## config.mk

```make
export PLATFORM = asap7
export DESIGN_NAME = cache_mem_arbiter
export DESIGN_NICKNAME = d
export VERILOG_FILES = /design/src/rtl/cache_mem_arbiter.sv
export SDC_FILE = /design/constraint.sdc
export NUM_CORES = 1
export LEC_CHECK = 0
export BUFFER_PORTS_ARGS = -buffer_cell BUFx2_ASAP7_75t_R
export CORE_AREA = 1 1 9.4 9.6
export CORNER = BC
export CTS_CLUSTER_DIAMETER = 30
export DETAILED_ROUTE_END_ITERATION = 6
export DIE_AREA = 0 0 10.4 10.6
export GPL_TIMING_DRIVEN = 0
export PLACE_DENSITY = 0.87
export RECOVER_POWER = 50
export SKIP_LAST_GASP = 1
export SYNTH_ARGS = -nofsm -noshare
export SYNTH_HDL_FRONTEND = slang
export SYNTH_SLANG_ARGS = --single-unit
export TNS_END_PERCENT = 30
```

## constraint.sdc

```tcl
# times in ps, capacitances in fF
create_clock -name CLK -period 203 [get_ports CLK]
set_clock_uncertainty 15 [all_clocks]
set_input_delay 30.45 -clock CLK [delete_from_list [all_inputs] [get_ports CLK]]
set_output_delay 30.45 -clock CLK [all_outputs]
set_load 0.5 [all_outputs]
```

## src/rtl/cache_mem_arbiter.sv

```systemverilog
// cache_mem_arbiter: shares the single RAM port between instruction fetch and data
// requesters. Data wins by default; a starvation counter forces a fetch grant.
module cache_mem_arbiter #(
  parameter int STARVE_MAX = 4
) (
  input  logic        CLK,
  input  logic        nRST,
  input  logic        iREN,
  input  logic [31:0] iaddr,
  input  logic        dREN,
  input  logic        dWEN,
  input  logic [31:0] daddr,
  input  logic [31:0] dstore,
  output logic        iwait,
  output logic        dwait,
  output logic [31:0] iload,
  output logic [31:0] dload,
  output logic        ramREN,
  output logic        ramWEN,
  output logic [31:0] ramaddr,
  output logic [31:0] ramstore,
  input  logic [31:0] ramload,
  input  logic [1:0]  ramstate
);

  localparam int SW = (STARVE_MAX < 1) ? 1 : $clog2(STARVE_MAX + 1);
  localparam logic [SW-1:0] STREAK_MAX = SW'(STARVE_MAX);
  localparam logic [1:0] RAM_ACCESS = 2'd2;
  localparam logic [1:0] RAM_ERROR  = 2'd3;

  typedef enum logic [1:0] {
    IDLE = 2'd0,
    IGNT = 2'd1,
    DGNT = 2'd2
  } state_t;

  state_t          state_r, state_s;
  logic [SW-1:0]   dstreak_r, dstreak_s;
  logic            dreq_s;
  logic            starve_s;

  assign dreq_s   = dREN | dWEN;
  assign starve_s = iREN & (dstreak_r == STREAK_MAX);

  // State and starvation counter registers
  always_ff @(posedge CLK or negedge nRST) begin
    if (!nRST) begin
      state_r   <= IDLE;
      dstreak_r <= {SW{1'b0}};
    end else begin
      state_r   <= state_s;
      dstreak_r <= dstreak_s;
    end
  end

  // Arbitration, RAM port muxing and completion signalling
  always_comb begin
    state_s   = state_r;
    dstreak_s = dstreak_r;
    iwait     = 1'b1;
    dwait     = 1'b1;
    iload     = 32'h0;
    dload     = 32'h0;
    ramREN    = 1'b0;
    ramWEN    = 1'b0;
    ramaddr   = 32'h0;
    ramstore  = 32'h0;
    case (state_r)
      IDLE: begin
        if (dreq_s && !starve_s) begin
          state_s = DGNT;
        end else if (iREN) begin
          state_s = IGNT;
        end else begin
          state_s = IDLE;
        end
      end
      IGNT: begin
        // A withdrawn fetch (pipeline flush) releases the port without completing
        if (!iREN) begin
          state_s = IDLE;
        end else begin
          ramREN  = 1'b1;
          ramaddr = iaddr;
          if (ramstate == RAM_ACCESS) begin
            iwait     = 1'b0;
            iload     = ramload;
            dstreak_s = {SW{1'b0}};
            state_s   = IDLE;
          end else if (ramstate == RAM_ERROR) begin
            state_s = IDLE;
          end else begin
            state_s = IGNT;
          end
        end
      end
      DGNT: begin
        if (!dreq_s) begin
          state_s = IDLE;
        end else begin
          ramWEN   = dWEN;
          ramREN   = dREN & ~dWEN;
          ramaddr  = daddr;
          ramstore = dstore;
          if (ramstate == RAM_ACCESS) begin
            dwait   = 1'b0;
            dload   = dWEN ? 32'h0 : ramload;
            state_s = IDLE;
            if (iREN && (dstreak_r != STREAK_MAX)) begin
              dstreak_s = dstreak_r + {{(SW-1){1'b0}}, 1'b1};
            end else begin
              dstreak_s = dstreak_r;
            end
          end else if (ramstate == RAM_ERROR) begin
            state_s = IDLE;
          end else begin
            state_s = DGNT;
          end
        end
      end
      default: begin
        state_s = IDLE;
      end
    endcase
  end

endmodule

```

# Word level (Yosys, flattened, before mapping)
# Index checks and enable logic that the tools add are counted.
[word_totals] regBits=5 elab_cells=61 output_inout_bits=132
[op_classes] muxes=37 addsub=1 reduce_logical=6 n_eq_ne=11 bitwise_logic=4
[ops] operator="$mux 32" n=11
[ops] operator="$pmux 32 s2" n=1
[ops] operator="$mux 3" n=5
[ops] operator="$mux 1" n=13
[ops] operator="$ne 2x2->1 const B" n=5
[ops] operator="$mux 2" n=4
[ops] operator="$eq 2x2->1 const B" n=3
[ops] operator="$pmux 2 s3" n=1
[ops] operator="$pmux 3 s2" n=1
[ops] operator="$reduce_and 6->1" n=1
[ops] operator="$add 3x1->3 const B" n=1
[ops] operator="$eq 3x3->1 const B" n=1
[ops] operator="$ne 3x3->1 const B" n=1
[ops] operator="$and 1x1->1" n=2
[ops] operator="$eq 2x1->1 const B" n=1
[ops] operator="$logic_and 1x1->1" n=2
[ops] operator="$logic_not 2->1" n=1
[ops] operator="$pmux 1 s2" n=1
[ops] operator="$reduce_bool 2->1" n=1
[ops] operator="$logic_not 1->1" n=1
[ops] operator="$not 1->1" n=1
[ops] operator="$or 1x1->1" n=1

# Logic depth before layout (Yosys ltp)
# Gate-level depths: netlist of the first run.
[depth] depth_word=6 depth_mapped=6 mapped_depth_nobuf=4

# Worst setup path before layout of the first run
# Ideal clock, no wire load.
[synth_path] kind="reg-to-output" startpoint="register state_r[1]" endpoint="output ramaddr[0]" path_buffers=2 path_stages_with_launch=7 arrival_ps=152.2 slack_ps=5.4 path_cell_list="DFFASRHQNx1 -> INVx4 -> AND2x4 -> OA21x2 -> BUFx6f -> BUFx6f -> AO22x2"
[synth_between] elab_chain_cells=2
[synth_rtl] element="start: declaration" line="37" source="state_t state_r, state_s;"
[synth_rtl] element="start signal: assignment" line="51" source="state_r <= state_s;"
[synth_rtl] element="$eq 2x2->1 or $eq 2x1->1 (tied branches)" line="68" source="case (state_r)"
[synth_rtl] element="$pmux 32 s2 *" line="68"
[synth_rtl] element="end: declaration" line="20" source="output logic [31:0] ramaddr,"
# Mark *: on every way between the ends. The rest lies on a longest branch, timed or not.

# Final worst setup path of the first run
[layout_path] startpoint="register state_r[1]" endpoint="output ramaddr[2]"
# Same word-level chain as after synthesis.

==> results of run 1 <==
==> worst max-delay path by stage <==
stage / slack [ps] / end / startpoint / cells past startpoint
3_5_place_dp: -18 / ramaddr[7] / state_r[1] / 7
2_1_floorplan: 5 / ramaddr[0] / state_r[1] / 6
6_report: -26 / ramaddr[2] / state_r[1] / 7
5_1_grt: -33 / ramaddr[7] / state_r[1] / 7
4_1_cts: -26 / ramaddr[7] / state_r[1] / 7
3_3_place_gp: -18 / ramaddr[7] / state_r[1] / 7
==> placed cells by master, fill, tap and decap left out, types with 2 or more instances in the layout <==
cell         synthesis  routed
NAND2x1              2       2
DFFASRHQNx1          5       5
BUFx6f              15      10
OA211x2              3       3
AO22x1              12       9
BUFx12f              0       8
BUFx3                1      15
OR3x1                2       2
AND3x4               1       2
AND2x2              32      32
BUFx2                9     275
AND3x1              66      66
TIEHIx1              1       5
OR2x2                2       2
OAI21x1              4       4
INVx1                7       7
NOR2x1               3       3
AO22x2              20      23
==> sequential cells by signal, summed over array words and instances (netlist names) <==
register and count:
dstreak_r 3, state_r 2
==> cell usage after synthesis <==
master	count
AND3x1	66
AND2x2	32
AO22x2	20
BUFx6f	15
AO22x1	12
BUFx2	9
INVx1	7
DFFASRHQNx1	5
OAI21x1	4
NOR2x1	3
OA211x2	3
AND3x2	2
NAND2x1	2
OR2x2	2
OR3x1	2
AND2x4	1
AND3x4	1
AND5x1	1
AO21x1	1
AO221x1	1
AO32x1	1
AOI21x1	1
BUFx3	1
INVx3	1
INVx4	1
NOR3x1	1
OA21x2	1
OR4x1	1
OR5x1	1
TIEHIx1	1
XNOR2x1	1
==> stage by stage <==
| stage | instances | area [µm²] | hold slack (ps) | setup slack, ps |
|---|---|---|---|---|
| after global routing | 549 | 45.9 | 2.87 | -33.2 |
| after CTS | 546 | 45.1 | 2.79 | -26.3 |
| final | 549 | 45.9 | 3.37 | -25.7 |
| after floorplan | 204 | 22.0 | -1.45 | 5.38 |
| after global placement | 532 | 43.2 | 15.5 | -17.7 |
| after detailed placement | 532 | 43.2 | 16.4 | -18.5 |
==> critical path, cell delays in order (launching register included) <==
cell and delay (ps):
DFFASRHQNx1 50, INVx4 9, AND2x4 15, OA21x2 19
BUFx6f 17, BUFx12f 15, AO22x2 17, BUFx2 12
==> area by class of cell <==
type,count,area share
Timing Repair Buffer,279,0.455
Multi-Input combinational cell,160,0.362
Buffer,25,0.0816
Sequential cell,5,0.0413
Tap cell,62,0.0394
Inverter,9,0.0102
Clock buffer,4,0.00635
Tie cell,5,0.00476
==> kinds of logic (layout without fill, tap and decap cells) <==
family / after synthesis / count (layout)
flops: 5 / 5
xor+xnor: 1 / 1
buf+inv: 34 / 317
simple gates: 115 / 115
other cells: 1 / 5
compound gates: 44 / 44
==> where the power goes <==
part	leakage, nW	switching [mW]	internal, mW	total [mW]
Combinational	31.1	0.167	0.259	0.426
Sequential	0.560	0.0135	0.0514	0.0649
Clock	0.174	0.0156	0.0258	0.0414
Total	31.8	0.196	0.336	0.533
==> what timing repair did <==
action | in CTS | in global routing
gates cloned | 1 | 2
hold buffers | 2 | 0
setup buffers | 7 | 1
pin swaps | 0 | 8
resized for setup | 10 | 15
endpoints found under the hold margin | 5 | 0
endpoints found under the setup margin | 131 | 131
==> metal layers <==
layer,part of all wire,vias up,track usage
M3,0.42,365,0.224
M4,0.14,174,0.0573
M6,0,0,0
M5,0.13,0,0.0785
M7,0,-,0
M2,0.31,1590,0.232
M1,-,1295,-
==> impl_metrics.csv, run 1 <==
group,metric,value,unit
status,status,"finished, violations left",
status,violations,"setup timing",
cts,cts_root_buffer,"BUFx2",
drt,detail_route.iter0.violations,26,
place,hpwlAfterDp,1030,µm
cts,clk_transition_reported_paths,9,ps
drt,routed-wl-m4,165,µm
place,port_buffers,266,
worst_hold_path,min_path_cells,2,
synthesis,syn_inst,200,
cells_and_area,fin_nets,623,
synthesis,synth_comb_area_leader,"simple AND/OR/NAND/NOR gates",
timing,slew_headroom,0.881,
synthesis,synth.avg_cell_area,0.109,µm²
worst_setup_path,reg2reg_from,"state_r[1]",
global_route,grt_pass1_vias,3214,
worst_setup_path,arrival,183,ps
timing,setup_viol,131,
power_and_ir_drop,ir_worst_vdd,2650,µV
synthesis,synth_xor_area_frac,0.00803,
die,die_x,10.4,µm
synthesis,ys_seq_elements,5,
synthesis,yosys.area_share.adder,0,
global_route,grt_pass1_wl,1690,µm
global_route,grt_max_degree,11,
worst_setup_path,rrSetupSlack,12,ps
worst_setup_path,crit_fanout,10,
cts,numCtsBuffers,3,
cells_and_area,multi_input_area,16.6,µm²
die,rows,31,
global_route,overflow,0,
cells_and_area,layout.area.seq,1.90,µm²
timing,period_minus_slack,229,ps
die,start_util,0.311,
cells_and_area,drive_above_1_share,0.770,
die,coreArea,70.1,µm²
worst_hold_path,hp-start,"iREN",
global_route,grt_usage,0.120,
timing,finalHoldViolations,0,
synthesis,synth_area_leaders,"AND3x1 (26%), AO22x2 (13%), AND2x2 (13%)",
synthesis,syn_area,21.8,µm²
timing,fin_crit_sh,1.13,
timing,fin_setup_tns,-2846,ps
cells_and_area,fillCellCount,385,
drt,drcViolationCount,0,
synthesis,netlist.top_cell.by_area,"AND3x1",
synthesis,synth_compound_area_frac,0.270,
worst_setup_path,rr_worst_depth,5,
synthesis,synth-seq-area-share,0.0870,
place,place_congestion,0.580,
job,drv_cap,0,
synthesis,synth_top_cell_area_share,0.265,
worst_setup_path,crit_type,"register to output pin",
drt,finalWirelength,1190,µm
cts,clock_latency,26,ps
drt,m3WireLength,498,µm
timing,rsz0062_at_grt,"yes",
drt,wl_m2,365,µm
worst_setup_path,reg2reg_to,"dstreak_r[0]",
worst_hold_path,hold_path_class,"primary input to register",
drt,vias,3424,
worst_setup_path,worst-endpoint-required,158,ps
cells_and_area,utilization,0.655,
cts,cts_sinks,5,
drt,firstDrtPassIters,4,
synthesis,synth-simple-area-share,0.478,
cts,cts_max_path_buffers,2,
power_and_ir_drop,finalPower,0.533,mW
worst_setup_path,crit_path_end_kind,"output pin",
timing,fin_ws,-25.7,ps
synthesis,ys_warn_count,1,
die,die_height,10.6,µm
timing,tightestPinTransition,38.0,ps
power_and_ir_drop,p_leak,31.8,nW
cells_and_area,antenna_cells,0,
cells_and_area,syn_to_final_growth,111,%
drt,vias_per_cell,6.24,
synthesis,synth.distinct_cells,31,
drt,wire_per_inst,2.17,µm
drt,drtAntennaViolNets,0,
worst_setup_path,cp-start-kind,"register",
die,num_io_pins,267,
cts,cts_tree,"built",
power_and_ir_drop,p_per_area,11600,mW/mm²
die,dieArea,110,µm²
worst_hold_path,holdPathEnd,"state_r[0]",
timing,slew_viol_final,0,
timing,fmax,4370,MHz
cts,cts_htree_levels,1,
No activity file was read; power rests on OpenSTA's default activity.
==> inputs of run 2 (changes only) <==
clock period = 220 ps   (was 203 ps; I/O delays follow)
==> impl_metrics.csv, run 2 (synthesis results as in run 1) <==
group,metric,value,unit
timing,setup_viol,128,
worst_setup_path,crit_path_end_kind,"output pin",
die,num_io_pins,267,
die,die_height,10.6,µm
drt,vias_per_cell,6.34,
worst_setup_path,crit_fanout,10,
timing,fin_crit_sh,1.05,
worst_hold_path,holdPathEnd,"state_r[0]",
place,hpwlAfterDp,1030,µm
die,coreArea,70.1,µm²
drt,drtAntennaViolNets,0,
cells_and_area,drive_above_1_share,0.770,
drt,finalWirelength,1190,µm
drt,firstDrtPassIters,3,
worst_hold_path,hp-start,"iREN",
cells_and_area,layout.area.seq,1.90,µm²
timing,slew_headroom,0.877,
cells_and_area,regMostFlops,"dstreak_r",
cells_and_area,antenna_cells,0,
job,drv_cap,0,
place,place_congestion,0.580,
worst_setup_path,crit_type,"register to output pin",
timing,rsz0062_at_grt,"yes",
global_route,grt_usage,0.120,
cts,cts_tree,"built",
place,dpl_cell_area,43.2,µm²
drt,drcViolationCount,0,
power_and_ir_drop,p_per_area,10700,mW/mm²
die,die_x,10.4,µm
worst_setup_path,rr_worst_depth,5,
cells_and_area,utilization,0.655,
timing,holdWs,5.89,ps
global_route,grt_max_degree,11,
timing,finalHoldViolations,0,
worst_setup_path,rrSetupSlack,29,ps
drt,wire_per_inst,2.17,µm
worst_setup_path,critPathSlowestCell,"DFFASRHQNx1",
timing,fmax,4320,MHz
timing,fin_ws,-11.4,ps
status,status,"finished, violations left",
status,violations,"setup timing",
global_route,grt_pass1_vias,3214,
cts,numCtsBuffers,3,
cells_and_area,final_area,45.9,µm²
die,dieArea,110,µm²
worst_setup_path,cp-start-kind,"register",
timing,period_minus_slack,231,ps
worst_setup_path,reg2reg_from,"state_r[1]",
cells_and_area,reg_top3,"dstreak_r (3), state_r (2)",
power_and_ir_drop,finalPower,0.492,mW
cts,clock_latency,26,ps
timing,slew_viol_final,0,
worst_setup_path,path_cells,"INVx4 -> AND2x4 -> OA21x2 -> BUFx6f -> BUFx12f -> AO22x2 -> BUFx2",
place,preCtsSetupSlack,-4.03,ps
timing,tightestPinTransition,39.5,ps
global_route,overflow,0,
worst_setup_path,path_buf_inv,4,
die,start_util,0.311,
worst_setup_path,crit_family,"buffers and inverters",
cts,clk_transition_reported_paths,9,ps
worst_setup_path,reg2reg_to,"dstreak_r[0]",
worst_setup_path,arrival,183,ps
global_route,top_usage_layer,"M2",
drt,vias,3481,
die,rows,31,
cells_and_area,layout_commonest_cell,"BUFx2",
cells_and_area,largest_reg_flops,3,
drt,detail_route.iter0.violations,25,
cts,cts_sinks,5,
global_route,use_m4,0.0573,
power_and_ir_drop,ir_worst_vdd,2450,µV
cells_and_area,fillCellCount,385,
worst_setup_path,slowest_delay,50,ps
worst_setup_path,worst-endpoint-required,172,ps
cells_and_area,final_cell_mix,"BUFx2 (275), AND3x1 (66), AND2x2 (32), AO22x2 (23), BUFx3 (15)",
cells_and_area,syn_to_final_growth,111,%
cts,cts_htree_levels,1,
power_and_ir_drop,p_leak,31.8,nW
global_route,gr-usage-m2,0.232,
cells_and_area,multi_input_area,16.6,µm²
cts,cts_root_buffer,"BUFx2",
worst_hold_path,hold_path_class,"primary input to register",
global_route,grt_pass1_wl,1690,µm
cells_and_area,fin_nets,623,
cts,cts_max_path_buffers,2,
worst_hold_path,min_path_cells,2,
place,port_buffers,266,
global_route,grtUsagem3,0.224,
## run 2: how the worst max path moves through the flow
stage	depth (start not counted)	from	to	slack, ps
2_1_floorplan	6	state_r[1]	ramaddr[0]	20
3_3_place_gp	7	state_r[1]	ramaddr[7]	-3
3_5_place_dp	7	state_r[1]	ramaddr[7]	-4
4_1_cts	7	state_r[1]	ramaddr[7]	-12
5_1_grt	7	state_r[1]	ramaddr[7]	-19
6_report	7	state_r[1]	ramaddr[7]	-11
## run 2: final cells by class
cell class	instances	share of cell area
buffer	25	0.0816
clock buffer	4	0.00635
inverter	9	0.0102
multi-input combinational	160	0.362
sequential	5	0.0413
tap	62	0.0394
tie	5	0.00476
timing repair buffer	279	0.455
## run 2: per-stage QoR
stage | cells | setup TNS (ps)
final | 549 | -970
after global routing | 549 | -1754
after CTS | 546 | -973
after detailed placement | 532 | -81.6
after global placement | 532 | -46.3
after floorplan | 204 | 0
## run 2: where the power goes
part | internal, mW | switching (mW)
Sequential | 0.0475 | 0.0126
Clock | 0.0238 | 0.0144
Combinational | 0.239 | 0.155
Total | 0.310 | 0.182
## run 2: metal layers
layer  share of wire  wire length, µm
M3              0.42              499
M4              0.14              164
M7                 0                0
M2              0.31              367
M5              0.13              161
M6                 0                0
## run 2: repair_timing
action / in CTS / in global routing
setup buffers: 7 / 1
endpoints found under the hold margin: 5 / 0
pin swaps: 0 / 8
setup endpoints to repair: 131 / 129
resized for setup: 10 / 15
hold buffers: 2 / 0
gates cloned: 1 / 2
==> inputs of run 3 (changes only) <==
ABC_AREA = 1   (was not set)
CORE_AREA = 1 1 9.5 9.7   (was 1 1 9.4 9.6)
DIE_AREA = 0 0 10.5 10.7   (was 0 0 10.4 10.6)
PLACE_DENSITY = 0.93   (was 0.87)
clock period = 290 ps   (was 220 ps; I/O delays follow)
==> impl_metrics.csv, run 3 <==
group,metric,value,unit
status,status,"completed",
timing,finalHoldViolations,0,
drt,routed-wl-m4,166,µm
synthesis,synth.avg_cell_area,0.120,µm²
cts,cts_htree_levels,1,
timing,slew_headroom,0.844,
worst_setup_path,crit_fanout,10,
place,port_buffers,266,
timing,setup_viol,0,
cells_and_area,largest_reg_flops,3,
synthesis,async_flop_share,1.00,
cells_and_area,antenna_cells,0,
die,dieArea,112,µm²
power_and_ir_drop,p_sw_frac,0.437,
cells_and_area,fin_nets,631,
timing,holdWs,8.34,ps
die,num_io_pins,267,
power_and_ir_drop,p_clk_frac,0.068,
power_and_ir_drop,p_per_area,8700,mW/mm²
worst_setup_path,crit_type,"register to output pin",
synthesis,syn_area,26.4,µm²
timing,fin_crit_sh,0.926,
drt,finalWirelength,1230,µm
worst_setup_path,rrSetupSlack,121,ps
power_and_ir_drop,p_int,0.234,mW
die,rows,31,
cts,clk_transition_reported_paths,9,ps
synthesis,yosysMostFrequentCell,"AND3x1",
drt,m3WireLength,534,µm
drt,wl_m2,361,µm
synthesis,synth_area_leaders,"AND3x4 (24%), AND3x1 (23%), AO22x1 (16%)",
die,coreArea,70.5,µm²
die,die_height,10.7,µm
synthesis,synth_top_cell_area_share,0.240,
drt,drtAntennaViolNets,0,
timing,rsz0062_at_grt,"no",
global_route,grt_pass1_vias,3485,
job,drv_cap,0,
drt,drcViolationCount,0,
drt,vias,3496,
timing,fin_setup_tns,0,ps
cells_and_area,final_cell_mix,"BUFx2 (292), AND3x1 (70), AO22x1 (33), AND3x4 (31), NAND2x1 (15)",
timing,fmax,3720,MHz
synthesis,synth.distinct_cells,22,
power_and_ir_drop,p_seq_frac,0.093,
timing,period_minus_slack,269,ps
die,start_util,0.374,
cells_and_area,syn_to_final_growth,81.2,%
place,dpl_cell_area,47.8,µm²
power_and_ir_drop,power_switching,0.182,mW
cts,cts_tree,"built",
cts,cts_max_path_buffers,2,
synthesis,ys_warn_count,1,
cells_and_area,drive_above_1_share,0.681,
power_and_ir_drop,power_frac_comb,0.839,
synthesis,syn_inst,220,
synthesis,ys_seq_elements,5,
power_and_ir_drop,ir_worst_vdd,1970,µV
global_route,grt_pass1_wl,1780,µm
worst_setup_path,crit_path_end_kind,"output pin",
timing,slew_viol_final,0,
global_route,grt_usage,0.124,
cts,postCtsSetupRepairBufs,0,
synthesis,synth-seq-area-share,0.0718,
synthesis,synthTopCellsByCount,"AND3x1 (70), AO22x1 (33), AND3x4 (31)",
drt,vias_per_cell,6.28,
cells_and_area,reg_top3,"dstreak_r (3), state_r (2)",
die,die_x,10.5,µm
worst_setup_path,cp-start-kind,"register",
worst_setup_path,arrival,210,ps
cells_and_area,layout_commonest_cell,"BUFx2",
drt,firstDrtPassIters,2,
drt,wire_per_inst,2.20,µm
global_route,overflow,0,
global_route,grt_max_degree,11,
cts,numCtsBuffers,3,
drt,detail_route.iter0.violations,51,
cells_and_area,final_area,47.8,µm²
power_and_ir_drop,p_leak,30.9,nW
worst_hold_path,hold_path_class,"primary input to async pin",
worst_setup_path,worst-endpoint-required,232,ps
synthesis,netlist.top_cell.by_area,"AND3x4",
timing,tightestPinTransition,49.8,ps
synthesis,synth_flop_cell,"DFFASRHQNx1",
cts,clock_latency,26,ps
place,hpwlAfterDp,1110,µm
cts,cts_sinks,5,
power_and_ir_drop,finalPower,0.416,mW
place,place_congestion,0.576,
cells_and_area,regMostFlops,"dstreak_r",
cts,cts_root_buffer,"BUFx2",
## run 3: logic make-up (layout without fill, tap and decap cells)
group | Yosys count | in the layout | share of synthesized area
and+or+nand+nor | 131 | 131 | 0.586
AOI/OAI and AO/OA | 41 | 41 | 0.198
buffers and inverters | 41 | 312 | 0.136
DFF | 5 | 5 | 0.0718
other | 1 | 5 | 0.00166
xor gates and xnor gates | 1 | 1 | 0.00607
## run 3: power by group through the flow
| stage | sequential, mW | combinational (mW) | clock (mW) |
|---|---|---|---|
| finish | 0.0387 | 0.349 | 0.0282 |
| global route | 0.0391 | 0.365 | 0.0299 |
| CTS | 0.0387 | 0.354 | 0.0285 |
| detailed placement | 0.0391 | 0.353 | 0 |
| global placement | 0.0388 | 0.348 | 0 |
| floorplan | 0.0385 | 0.208 | 0 |
## run 3: what timing repair did
item / in CTS / in global routing
endpoints found under the hold margin: 5 / 0
gates resized for setup: 0 / 0
hold buffers: 1 / 0
## run 3: worst max-delay path, cell delays in order (launching register included)
cell,delay [ps]
DFFASRHQNx1,59
INVx4,12
NAND2x1,8
NOR2x1,13
BUFx2,25
BUFx2,27
AND3x1,22
BUFx2,14
## run 3: cell type report
| class | instances | area [µm²] |
|---|---|---|
| repair buffers | 267 | 19.5 |
| well taps | 62 | 1.81 |
| tie cells | 5 | 0.219 |
| plain buffers | 29 | 2.76 |
| multi-input cells | 173 | 20.8 |
| fillers | 408 | 22.7 |
| clock buffers | 4 | 0.292 |
| flip-flops and latches | 5 | 1.90 |
| inverters | 12 | 0.583 |
## run 3: per-stage QoR
stage / util / std cells / setup slack (ps)
5_1_grt: 0.678 / 557 / 14.6
3_5_place_dp: 0.678 / 552 / 59.2
3_3_place_gp: 0.678 / 552 / 60.3
2_1_floorplan: - / 224 / 81.8
6_report: 0.678 / 557 / 21.4
4_1_cts: 0.683 / 557 / 29.8
## run 3: final timing paths
path / start / to / cells past startpoint
setup / recovery: state_r[0] / iload[17] / 7
hold / removal: nRST / state_r[1] / 2
setup reg to reg: state_r[0] / state_r[0] / 5
hold reg to reg: dstreak_r[1] / dstreak_r[1] / 4
max in group asynchronous: nRST / dstreak_r[0] / 2
min in group CLK: iREN / state_r[1] / 3
## run 3: per-layer routing
layer / vias to the layer above / part of all wire / global-route usage
M7: - / 0 / 0
M6: 0 / 0 / 0
M5: 2 / 0.13 / 0.0734
M4: 187 / 0.14 / 0.0397
M3: 344 / 0.44 / 0.254
M2: 1622 / 0.29 / 0.237
M1: 1341 / - / -
